<file path="config.mk">
export PLATFORM = ihp-sg13g2
export DESIGN_NAME = regtovga_bcd
export DESIGN_NICKNAME = d
export VERILOG_FILES = /design/src/rtl/regtovga_bcd.sv
export SDC_FILE = /design/constraint.sdc
export NUM_CORES = 1
export LEC_CHECK = 0
export ABC_AREA = 1
export ABC_CLOCK_PERIOD_IN_PS = 1200
export BUFFER_PORTS_ARGS = -buffer_cell sg13g2_buf_2
export CORE_MARGIN = 20
export CORE_UTILIZATION = 40
export CTS_BUF_LIST = sg13g2_buf_8 sg13g2_buf_16
export CTS_CLUSTER_DIAMETER = 100
export CTS_CLUSTER_SIZE = 6
export DETAILED_ROUTE_END_ITERATION = 7
export GPL_ROUTABILITY_DRIVEN = 0
export SLEW_MARGIN = 25
export SYNTH_ARGS = -nofsm -noshare
export SYNTH_HDL_FRONTEND = slang
export SYNTH_SLANG_ARGS = --single-unit
</file>
<file path="constraint.sdc">
create_clock -name clk -period 1.2 [get_ports clk]
set_input_delay 0.12 -clock clk [delete_from_list [all_inputs] [get_ports clk]]
set_output_delay 0.12 -clock clk [all_outputs]
set_load 0.005 [all_outputs]
</file>
<file path="src/rtl/regtovga_bcd.sv">
// Register-to-VGA BCD converter: sequential double-dabble
// producing DIGITS digit codes with overflow and blanking.
module regtovga_bcd #(
  parameter int WIDTH  = 8,
  parameter int DIGITS = 3,
  parameter bit BLANK  = 1'b0
) (
  input  logic                clk,
  input  logic                reset,
  input  logic                vgae2,
  input  logic [WIDTH-1:0]    e,
  output logic [4*DIGITS-1:0] num,
  output logic                valid,
  output logic                busy,
  output logic                ovf
);

  localparam int CW = $clog2(WIDTH + 1);
  localparam int BW = 4 * DIGITS;

  typedef enum logic [1:0] {
    IDLE,
    SHIFT,
    DONE
  } state_t;

  state_t           state;
  state_t           state_n;
  logic [WIDTH-1:0] shreg;
  logic [WIDTH-1:0] cap;
  logic [WIDTH-1:0] last;
  logic [BW-1:0]    bcd;
  logic [BW-1:0]    bcd_adj;
  logic [BW-1:0]    shown;
  logic [CW-1:0]    cnt;
  logic             first;
  logic             sticky;
  logic             start;
  logic             seen;
  logic [3:0]       d;

  always_comb begin
    bcd_adj = '0;
    shown   = '0;
    seen    = 1'b0;
    d       = '0;
    for (int i = 0; i < DIGITS; i++) begin
      d = bcd[4*i +: 4];
      bcd_adj[4*i +: 4] = (d >= 4'd5) ? d + 4'd3 : d;
    end
    // Blank zeros above the first nonzero digit; units always shown.
    for (int i = DIGITS - 1; i >= 0; i--) begin
      d = bcd[4*i +: 4];
      if (BLANK && i != 0 && !seen && d == 4'd0)
        shown[4*i +: 4] = 4'hE;
      else
        shown[4*i +: 4] = d;
      if (d != 4'd0)
        seen = 1'b1;
    end
    start   = vgae2 && (first || e != last);
    state_n = state;
    unique case (state)
      IDLE:    if (start) state_n = SHIFT;
      SHIFT:   if (cnt == CW'(1)) state_n = DONE;
      DONE:    state_n = IDLE;
      default: state_n = IDLE;
    endcase
  end

  always_ff @(posedge clk or negedge reset) begin
    if (!reset) begin
      state  <= IDLE;
      shreg  <= '0;
      cap    <= '0;
      last   <= '0;
      bcd    <= '0;
      cnt    <= '0;
      first  <= 1'b1;
      sticky <= 1'b0;
      num    <= '1;
      valid  <= 1'b0;
      busy   <= 1'b0;
      ovf    <= 1'b0;
    end else begin
      state <= state_n;
      valid <= 1'b0;
      unique case (state)
        IDLE: begin
          if (start) begin
            shreg  <= e;
            cap    <= e;
            bcd    <= '0;
            sticky <= 1'b0;
            cnt    <= CW'(WIDTH);
            busy   <= 1'b1;
          end
        end
        SHIFT: begin
          bcd    <= {bcd_adj[BW-2:0], shreg[WIDTH-1]};
          shreg  <= shreg << 1;
          sticky <= sticky | bcd_adj[BW-1];
          cnt    <= cnt - 1'b1;
        end
        DONE: begin
          num   <= sticky ? '1 : shown;
          ovf   <= sticky;
          valid <= 1'b1;
          busy  <= 1'b0;
          last  <= cap;
          first <= 1'b0;
        end
        default: ;
      endcase
    end
  end

endmodule

</file>
==> flow_metrics.env, run 1 <==
export IMPL_cp_data_arrival_time_ps=1270
export IMPL_netlist_area_um2=5150
export IMPL_fmax_ghz=0.904
export IMPL_cts_made_buffers=17
export IMPL_dr_pass1_iters=4
export IMPL_crit_path_max_fanout=6
export IMPL_outcome="complete, but fails checks"
export IMPL_drtIter0Drc=131
export IMPL_start_util_pct=41.6
export IMPL_fp_coreArea_um2=12400
export IMPL_p_total_uw=8560
export IMPL_rows=29
export IMPL_grt_pass1_wl_um=13800
export IMPL_fp_dieW_um=153
export IMPL_die_area_um2=23500
export IMPL_fin_crit_sh_pct=92.2
export IMPL_hpwlAfterDp_um=6310
export IMPL_fin_worst_skew_ps=4.57
export IMPL_avgRoutedWirePerCell_um=21.1
export IMPL_synth_nets=325
export IMPL_peakVddDrop_v=0.0130
export IMPL_worst_slack_ps=93.2
export IMPL_insertion_delay_ps=290
export IMPL_cts_tree="built"
export IMPL_r2r_slack_ps=90
export IMPL_cp_required_ps=1370
export IMPL_fin_nets=399
export IMPL_period_minus_slack_ps=1110
export IMPL_cts_sinks=59
export IMPL_antenna_found_initial=0
export IMPL_p_leak_uw=0.417
export IMPL_drv_slew=0
export IMPL_synthCells=314
export IMPL_vias=2147
export IMPL_hp_class="input port to flop"
export IMPL_path_class="flop to flop"
export IMPL_fillers=713
export IMPL_violations="max-fanout violations"
export IMPL_grt_use_total_pct=5.16
export IMPL_final_hold_viol_count=0
export IMPL_antenna_cells=0
export IMPL_clockBufferDepth=2
export IMPL_port_buffers=25
export IMPL_synth_seq_cells=59
export IMPL_metal4_length_um=76
export IMPL_pre_cts_ws_ps=0.0612
export IMPL_startpoint_type="flop"
export IMPL_maxSlewHeadroom_pct=91.1
export IMPL_wl_metal3_um=3470
export IMPL_drt_total_wl_um=8260
export IMPL_cts_max_level=4
export IMPL_globalRoute_totalOverflow=0
export IMPL_synthToLayoutAreaGrowth_pct=23.0
export IMPL_clk_pin_slew_ps=30
export IMPL_drv_fanout=1
export IMPL_tightest_slew_ps=224
export IMPL_seq_area_frac_synth_pct=56.2
export IMPL_io_pins=26
export IMPL_grt_start_max_net_pins=17
export IMPL_metal2Wirelength_um=4720
export IMPL_viasPerCell=5.49
export IMPL_power_density_nw_per_um2=1350
export IMPL_mostFrequentLayoutCell="nand2_1"
export IMPL_cts_root_buf="buf_8"
export IMPL_synth_avg_cell_area_um2=16.4
export IMPL_first_global_vias=2234
export IMPL_tapCellCount=0
export IMPL_fp_dieH_um=153
export IMPL_final_cell_mix="nand2_1 (77), dfrbpq_1 (59), nand3_1 (38)"
export IMPL_post_route_drc_count=0
export IMPL_drtAntennaViolNets=0
export IMPL_synth_cell_type_count=25
export IMPL_drv_cap=0
export IMPL_end_kind="flop"
export IMPL_postLayoutCoreUtil_pct=51.2
export IMPL_synth_warnings=1
export IMPL_drive_gt1_share_pct=16.1
export IMPL_fin_hold_ws_ps=40.6
export IMPL_final_setup_viol_count=0
-- what timing repair did --
item	in CTS	in global routing
setup buffers	0	4
hold buffers	0	0
setup endpoints to repair	8	12
gates resized for setup	1	3
-- cells by family (layout without fill, tap and decap cells) --
family,count (synthesis),after routing,synth area share (%)
AOI/OAI and AO/OA,35,35,6.24
xor gates and xnor gates,5,5,1.41
buffers and inverters,48,125,7.33
DFF,59,59,56.2
muxes,12,12,4.27
and+or+nand+nor,155,155,24.6
-- worst max-delay path, cell delays in order (launching register included) --
cell and delay, ps:
dfrbpq_1 190, inv_2 40, a21oi_1 80, nand3_1 90, nor2_1 100, nand2_2 70
nand3_1 70, buf_2 120, buf_2 100, nand3_1 80, nand2_1 40
-- cell usage after synthesis (all sizes together) --
| library cell | count | area, µm² |
|---|---|---|
| nand2 | 82 | 613 |
| dfrbpq | 59 | 2890 |
| nand3 | 38 | 345 |
| inv | 36 | 210 |
| o21ai | 22 | 200 |
| nor2 | 16 | 120 |
| buf | 12 | 167 |
| mux2 | 12 | 220 |
| nand2b | 12 | 109 |
| a21oi | 11 | 99.8 |
| xnor2 | 5 | 72.6 |
| nand3b | 3 | 38.1 |
| a22oi | 2 | 21.7 |
| nor2b | 2 | 21.8 |
| and2 | 1 | 9.07 |
| nor3 | 1 | 9.07 |
-- final timing paths --
check	depth (start not counted)	from	to
max reg2reg	10	last[6]	bcd[3]
min	3	e[1]	cap[1]
max in group asynchronous	3	reset	shreg[5]
max	10	last[6]	bcd[3]
min reg2reg	2	cap[1]	cap[1]
min in group asynchronous	1	reset	bcd[8]
-- power by group --
group	total (µW)	switching, µW	internal (µW)
Clock	2710	710	2000
Combinational	1760	933	829
Sequential	4090	301	3780
-- per-layer routing --
layer / GRT usage [%] / share of wire, %
Metal2: 13.4 / 57
Metal3: 7.90 / 42
Metal4: 0 / 0.92
Metal5: 0 / 0
-- state kept, by name, summed over array words and instances, names as in the netlist --
name and count:
bcd 12, busy 1, cap 8, cnt 4
first 1, last 8, num 12, ovf 1
shreg 8, state 2, sticky 1, valid 1
-- through the flow --
step	cells	setup TNS, ps	cell area, µm²
finish	391	0	6330
global route	391	-25.5	6330
CTS	387	0	6280
detailed placement	365	0	5500
global placement	365	0	5500
floorplan	314	0	5150
-- cell type report --
class	instances	area, µm²	area share (%)
clock buffers	17	749	11.8
clock inverters	5	27.2	0.430
inverters	36	210	3.33
multi-input cells	207	1880	29.7
flip-flops and latches	59	2890	45.7
repair buffers	67	573	9.06
Note: power is estimated with default switching activity, not from simulation.
==> inputs of run 2 (changes only) <==
RECOVER_POWER = 50   (was default)
==> run 2 against run 1 <==
Effect of this change:
- the run still ends with max-fanout violations unresolved
- sequential power is essentially flat
- clock skew is essentially flat
- maximum frequency is essentially flat
- die area is the same
- final area shrank 0.46%
- non-clock buffer count is the same
- clock power is essentially flat
- utilization shrank 0.23 points
- global-route usage is the same
- final cell count is the same
==> flow_metrics.env, run 2 (synthesized netlist as in run 1, its figures left out) <==
export IMPL_outcome="complete, but fails checks"
export IMPL_violations="max-fanout violations"
export IMPL_hp_class="input port to flop"
export IMPL_final_setup_tns_ps=0
export IMPL_clockBufferDepth=2
export IMPL_combPwrFrac_pct=20.4
export IMPL_hpwlAfterDp_um=6310
export IMPL_tapCellCount=0
export IMPL_slowest_delay_ps=190
export IMPL_first_global_vias=2234
export IMPL_critical_path_top_delay_family="simple AND/OR/NAND/NOR gates"
export IMPL_clk_pin_slew_ps=30
export IMPL_drtAntennaViolNets=0
export IMPL_die_area_um2=23500
export IMPL_switching_share_pct=22.7
export IMPL_multi_input_area_um2=1880
export IMPL_fmax_ghz=0.904
export IMPL_crit_path_max_fanout=6
export IMPL_grt_start_max_net_pins=17
export IMPL_p_leak_uw=0.418
export IMPL_synthToLayoutAreaGrowth_pct=22.4
export IMPL_fp_dieW_um=153
export IMPL_antenna_found_initial=0
export IMPL_io_pins=26
export IMPL_cp_data_arrival_time_ps=1270
export IMPL_regArea_um2=2890
export IMPL_cp_required_ps=1370
export IMPL_ctsHoldBuffers=0
export IMPL_vias=2162
export IMPL_port_buffers=25
export IMPL_maxSlewHeadroom_pct=91.2
export IMPL_drv_cap=0
export IMPL_intPower_uw=6600
export IMPL_startpoint_type="flop"
export IMPL_end_kind="flop"
export IMPL_worst_path_most_repeated_cell="nand3_1"
export IMPL_fp_dieH_um=153
export IMPL_placedInstanceArea_um2=5500
export IMPL_dr_pass1_iters=4
export IMPL_crit_buf_inv=3
export IMPL_fin_cells=391
export IMPL_drive_gt1_share_pct=14.1
export IMPL_fillers=717
export IMPL_fin_worst_skew_ps=4.49
export IMPL_cts_sinks=59
export IMPL_mostFrequentLayoutCell="nand2_1"
export IMPL_peakVddDrop_v=0.0129
export IMPL_cts_root_buf="buf_8"
export IMPL_dp_cells=365
export IMPL_final_hold_viol_count=0
export IMPL_viasPerCell=5.53
export IMPL_final_cell_mix="nand2_1 (77), dfrbpq_1 (59), buf_1 (43)"
export IMPL_netSwitchingPower_uw=1940
export IMPL_path_class="flop to flop"
export IMPL_drv_fanout=1
export IMPL_crit_chain="inv_2 > a21oi_1 > nand3_1 > nor2_1 > nand2_2 > nand3_1 > buf_2 > buf_2 > nand3_1 > nand2_1"
export IMPL_period_minus_slack_ps=1110
export IMPL_drv_slew=0
export IMPL_cts_tree="built"
export IMPL_avgRoutedWirePerCell_um=21.1
export IMPL_globalRoute_totalOverflow=0
export IMPL_post_route_drc_count=0
export IMPL_final_setup_viol_count=0
export IMPL_clockPowerShare_pct=31.7
export IMPL_antenna_cells=0
export IMPL_cts_made_buffers=17
export IMPL_postLayoutCoreUtil_pct=50.9
export IMPL_seq_power_share_pct=47.8
export IMPL_wl_metal3_um=3490
export IMPL_design_area_um2=6300
export IMPL_cts_max_level=4
export IMPL_p_total_uw=8540
export IMPL_power_density_nw_per_um2=1360
export IMPL_fp_coreArea_um2=12400
export IMPL_slowest_stage="dfrbpq_1"
export IMPL_fin_crit_sh_pct=92.1
export IMPL_drtIter0Drc=125
export IMPL_insertion_delay_ps=290
export IMPL_grt_pass1_wl_um=13800
export IMPL_start_util_pct=41.6
export IMPL_metal4_length_um=76
export IMPL_metal2Wirelength_um=4680
export IMPL_tightest_slew_ps=221
export IMPL_fin_nets=399
export IMPL_top_regs="bcd (12), num (12)"
export IMPL_rows=29
export IMPL_drt_total_wl_um=8250
export IMPL_grt_use_total_pct=5.16
[run 2: cell types whose count changed in the layout (fill, tap and decap cells not counted)]
cell   before  now
buf_8       3    2
buf_1      35   43
buf_2      30   23
[run 2: path summary, 6_finish.rpt]
| kind | from | end | slack (ps) | depth (start not counted) |
|---|---|---|---|---|
| min reg2reg | cap[1] | cap[1] | 280 | 2 |
| max in group asynchronous | reset | last[1] | 560 | 3 |
| min in group asynchronous | reset | bcd[5] | 100 | 1 |
| max | last[6] | bcd[3] | 90 | 10 |
| min | e[1] | cap[1] | 40 | 3 |
| max reg2reg | last[6] | bcd[3] | 90 | 10 |
[run 2: final cells by class]
| cell class | instances | area share, % |
|---|---|---|
| flip-flops and latches | 59 | 45.9 |
| multi-input cells | 207 | 29.8 |
| clock buffers | 17 | 11.9 |
| repair buffers | 67 | 8.64 |
| inverters | 36 | 3.34 |
| clock inverters | 5 | 0.432 |
[run 2: stage by stage]
step                      worst slack [ps]  hold WS [ps]
final                                 94.3          40.6
after detailed placement            0.0612           279
after global routing                 -13.0          32.5
after global placement                22.3           274
after floorplan                        261           217
after CTS                             34.5          28.7
[run 2: layer usage]
metal | up-vias | GRT usage, % | share of wire [%]
Metal4 | 0 | 0 | 0.92
Metal3 | 21 | 7.90 | 42
Metal5 | - | 0 | 0
Metal1 | 1208 | - | -
Metal2 | 933 | 13.4 | 57
[run 2: tightest hold or removal path, delay by kind of cell]
| kind | cells | cell delay [ps] |
|---|---|---|
| buffers and inverters | 1 | 80 |
| AND/OR/NAND/NOR | 2 | 90 |
[run 2: repair_timing]
item / CTS / global route
endpoints found under the setup margin: 8 / 12
pin swaps: 0 / 0
setup buffers: 0 / 4
resized for setup: 1 / 3
[run 2: power by group through the flow]
stage,Combinational [µW],Sequential [µW],Clock [µW]
6_report,1750,4090,2710
2_1_floorplan,1310,4030,0
3_5_place_dp,1750,4120,0
4_1_cts,1770,4090,2750
5_1_grt,1990,4150,2850
3_3_place_gp,1720,4090,0
==> inputs of run 3 (changes only) <==
MAX_ROUTING_LAYER = Metal4   (was default)
==> run 3 against run 2 <==
Effect of this change:
- the run still ends with max-fanout violations unresolved
- die area unchanged
- power rose by 0.14%
- final cell count is the same
- final area grew 0.29%
- critical path depth stayed put
- first-iteration DRC count fell by 14%
- maximum frequency grew 2.5%
- register-to-register slack gained 30 ps
- worst setup slack better by 27 ps
- combinational power about the same
- largest cell class unchanged
- via count increased by 0.60%
- hold slack worse by 7.1 ps
==> flow_metrics.env, run 3 (synthesized netlist as in run 1, its figures left out) <==
export IMPL_outcome="complete, but fails checks"
export IMPL_io_pins=26
export IMPL_tapCellCount=0
export IMPL_pre_cts_ws_ps=0.0612
export IMPL_p_total_uw=8550
export IMPL_grt_pass1_wl_um=13900
export IMPL_drv_fanout=1
export IMPL_r2r_slack_ps=120
export IMPL_hp_class="input port to flop"
export IMPL_vias=2175
export IMPL_p_leak_uw=0.418
export IMPL_grtUsagemetal2_pct=13.7
export IMPL_grt_use_total_pct=7.19
export IMPL_metal4_length_um=146
export IMPL_top_regs="bcd (12), num (12)"
export IMPL_fp_coreArea_um2=12400
export IMPL_synthToLayoutAreaGrowth_pct=22.8
export IMPL_drv_slew=0
export IMPL_post_route_drc_count=0
export IMPL_fin_nets=399
export IMPL_cts_sinks=59
export IMPL_fin_worst_skew_ps=6.21
export IMPL_port_buffers=25
export IMPL_avgRoutedWirePerCell_um=21.0
export IMPL_power_density_nw_per_um2=1350
export IMPL_fp_dieH_um=153
export IMPL_gr_usage_metal4_pct=0
export IMPL_regArea_um2=2890
export IMPL_final_setup_viol_count=0
export IMPL_fp_dieW_um=153
export IMPL_hold_path_endpoint="cap[1]"
export IMPL_violations="max-fanout violations"
export IMPL_drt_total_wl_um=8230
export IMPL_worst_slack_ps=122
export IMPL_fillers=714
export IMPL_cts_made_buffers=17
export IMPL_grt_start_max_net_pins=17
export IMPL_final_cell_mix="nand2_1 (77), dfrbpq_1 (59), buf_1 (44)"
export IMPL_die_area_um2=23500
export IMPL_maxSlewHeadroom_pct=91.0
export IMPL_tightest_slew_ps=226
export IMPL_cp_data_arrival_time_ps=1240
export IMPL_period_minus_slack_ps=1080
export IMPL_antenna_cells=0
export IMPL_viasPerCell=5.56
export IMPL_first_global_vias=2237
export IMPL_min_from="e[1]"
export IMPL_dr_pass1_iters=4
export IMPL_ctsHoldBuffers=0
export IMPL_cts_tree="built"
export IMPL_fmax_ghz=0.927
export IMPL_peakVddDrop_v=0.0129
export IMPL_cp_required_ps=1360
export IMPL_worstReg2RegEnd="bcd[9]"
export IMPL_drtAntennaViolNets=0
export IMPL_use_metal3_pct=7.73
export IMPL_cts_max_level=4
export IMPL_final_hold_viol_count=0
export IMPL_startpoint_type="flop"
export IMPL_drive_gt1_share_pct=13.8
export IMPL_mostFrequentLayoutCell="nand2_1"
export IMPL_wl_metal3_um=3500
export IMPL_globalRoute_totalOverflow=0
export IMPL_end_kind="flop"
export IMPL_design_area_um2=6320
export IMPL_r2r_start="last[6]"
export IMPL_rr_worst_depth=10
export IMPL_multi_input_area_um2=1880
export IMPL_path_class="flop to flop"
export IMPL_cts_root_buf="buf_8"
export IMPL_busiest_layer="Metal2"
export IMPL_clk_pin_slew_ps=30
export IMPL_start_util_pct=41.6
export IMPL_antenna_found_initial=0
export IMPL_rows=29
export IMPL_crit_start="last[6]"
export IMPL_crit_path_max_fanout=8
export IMPL_hold_depth=3
export IMPL_clockBufferDepth=2
export IMPL_drtIter0Drc=108
export IMPL_insertion_delay_ps=290
export IMPL_metal2Wirelength_um=4590
export IMPL_placedInstanceArea_um2=5500
export IMPL_hpwlAfterDp_um=6310
export IMPL_drv_cap=0
export IMPL_fin_crit_sh_pct=89.9
[run 3: repair_timing]
| item | 4_1_cts | 5_1_grt |
|---|---|---|
| pin swaps | 0 | 0 |
| gates resized for setup | 1 | 5 |
| setup buffers | 0 | 4 |
| setup endpoints to repair | 8 | 12 |
[run 3: cell type report]
class	count	share of cell area [%]
clock buffer	17	11.9
clock inverter	5	0.431
sequential	59	45.7
inverter	36	3.33
multi-input combinational	207	29.7
timing repair buffer	67	8.90
[run 3: critical path, stage by stage, from the launching register on]
cell      delay (ps)
dfrbpq_1         190
inv_2             40
a21oi_1           80
nand3_1           80
nor2_1           100
nand2_2           70
nand3_1           70
buf_4            130
buf_8             90
nand3_1           70
nand2b_1          50
[run 3: worst max path at each step]
stage,end,cells past startpoint
4_1_cts,bcd[9],11
3_5_place_dp,bcd[9],10
3_3_place_gp,bcd[9],10
6_report,bcd[9],10
2_1_floorplan,shreg[7],11
5_1_grt,shreg[2],11
[run 3: metal layers]
layer	part of all wire (%)	up-vias
Metal3	42	22
Metal1	-	1209
Metal4	1.8	0
Metal2	56	944
Metal5	0	-
[run 3: power by group]
group          total (µW)  switching (µW)  internal [µW]
logic                1760             934            821
clock network        2710             714           2000
registers            4080             300           3780
[run 3: metrics by stage]
step / utilization [%] / hold WS (ps) / cells / setup TNS (ps)
after floorplan: - / 217 / 314 / 0
after global placement: 44.5 / 274 / 365 / 0
after detailed placement: 44.5 / 279 / 365 / 0
after CTS: 50.8 / 28.7 / 387 / 0
after global routing: 51.1 / 23.4 / 391 / -1.40
final: 51.1 / 33.5 / 391 / 0
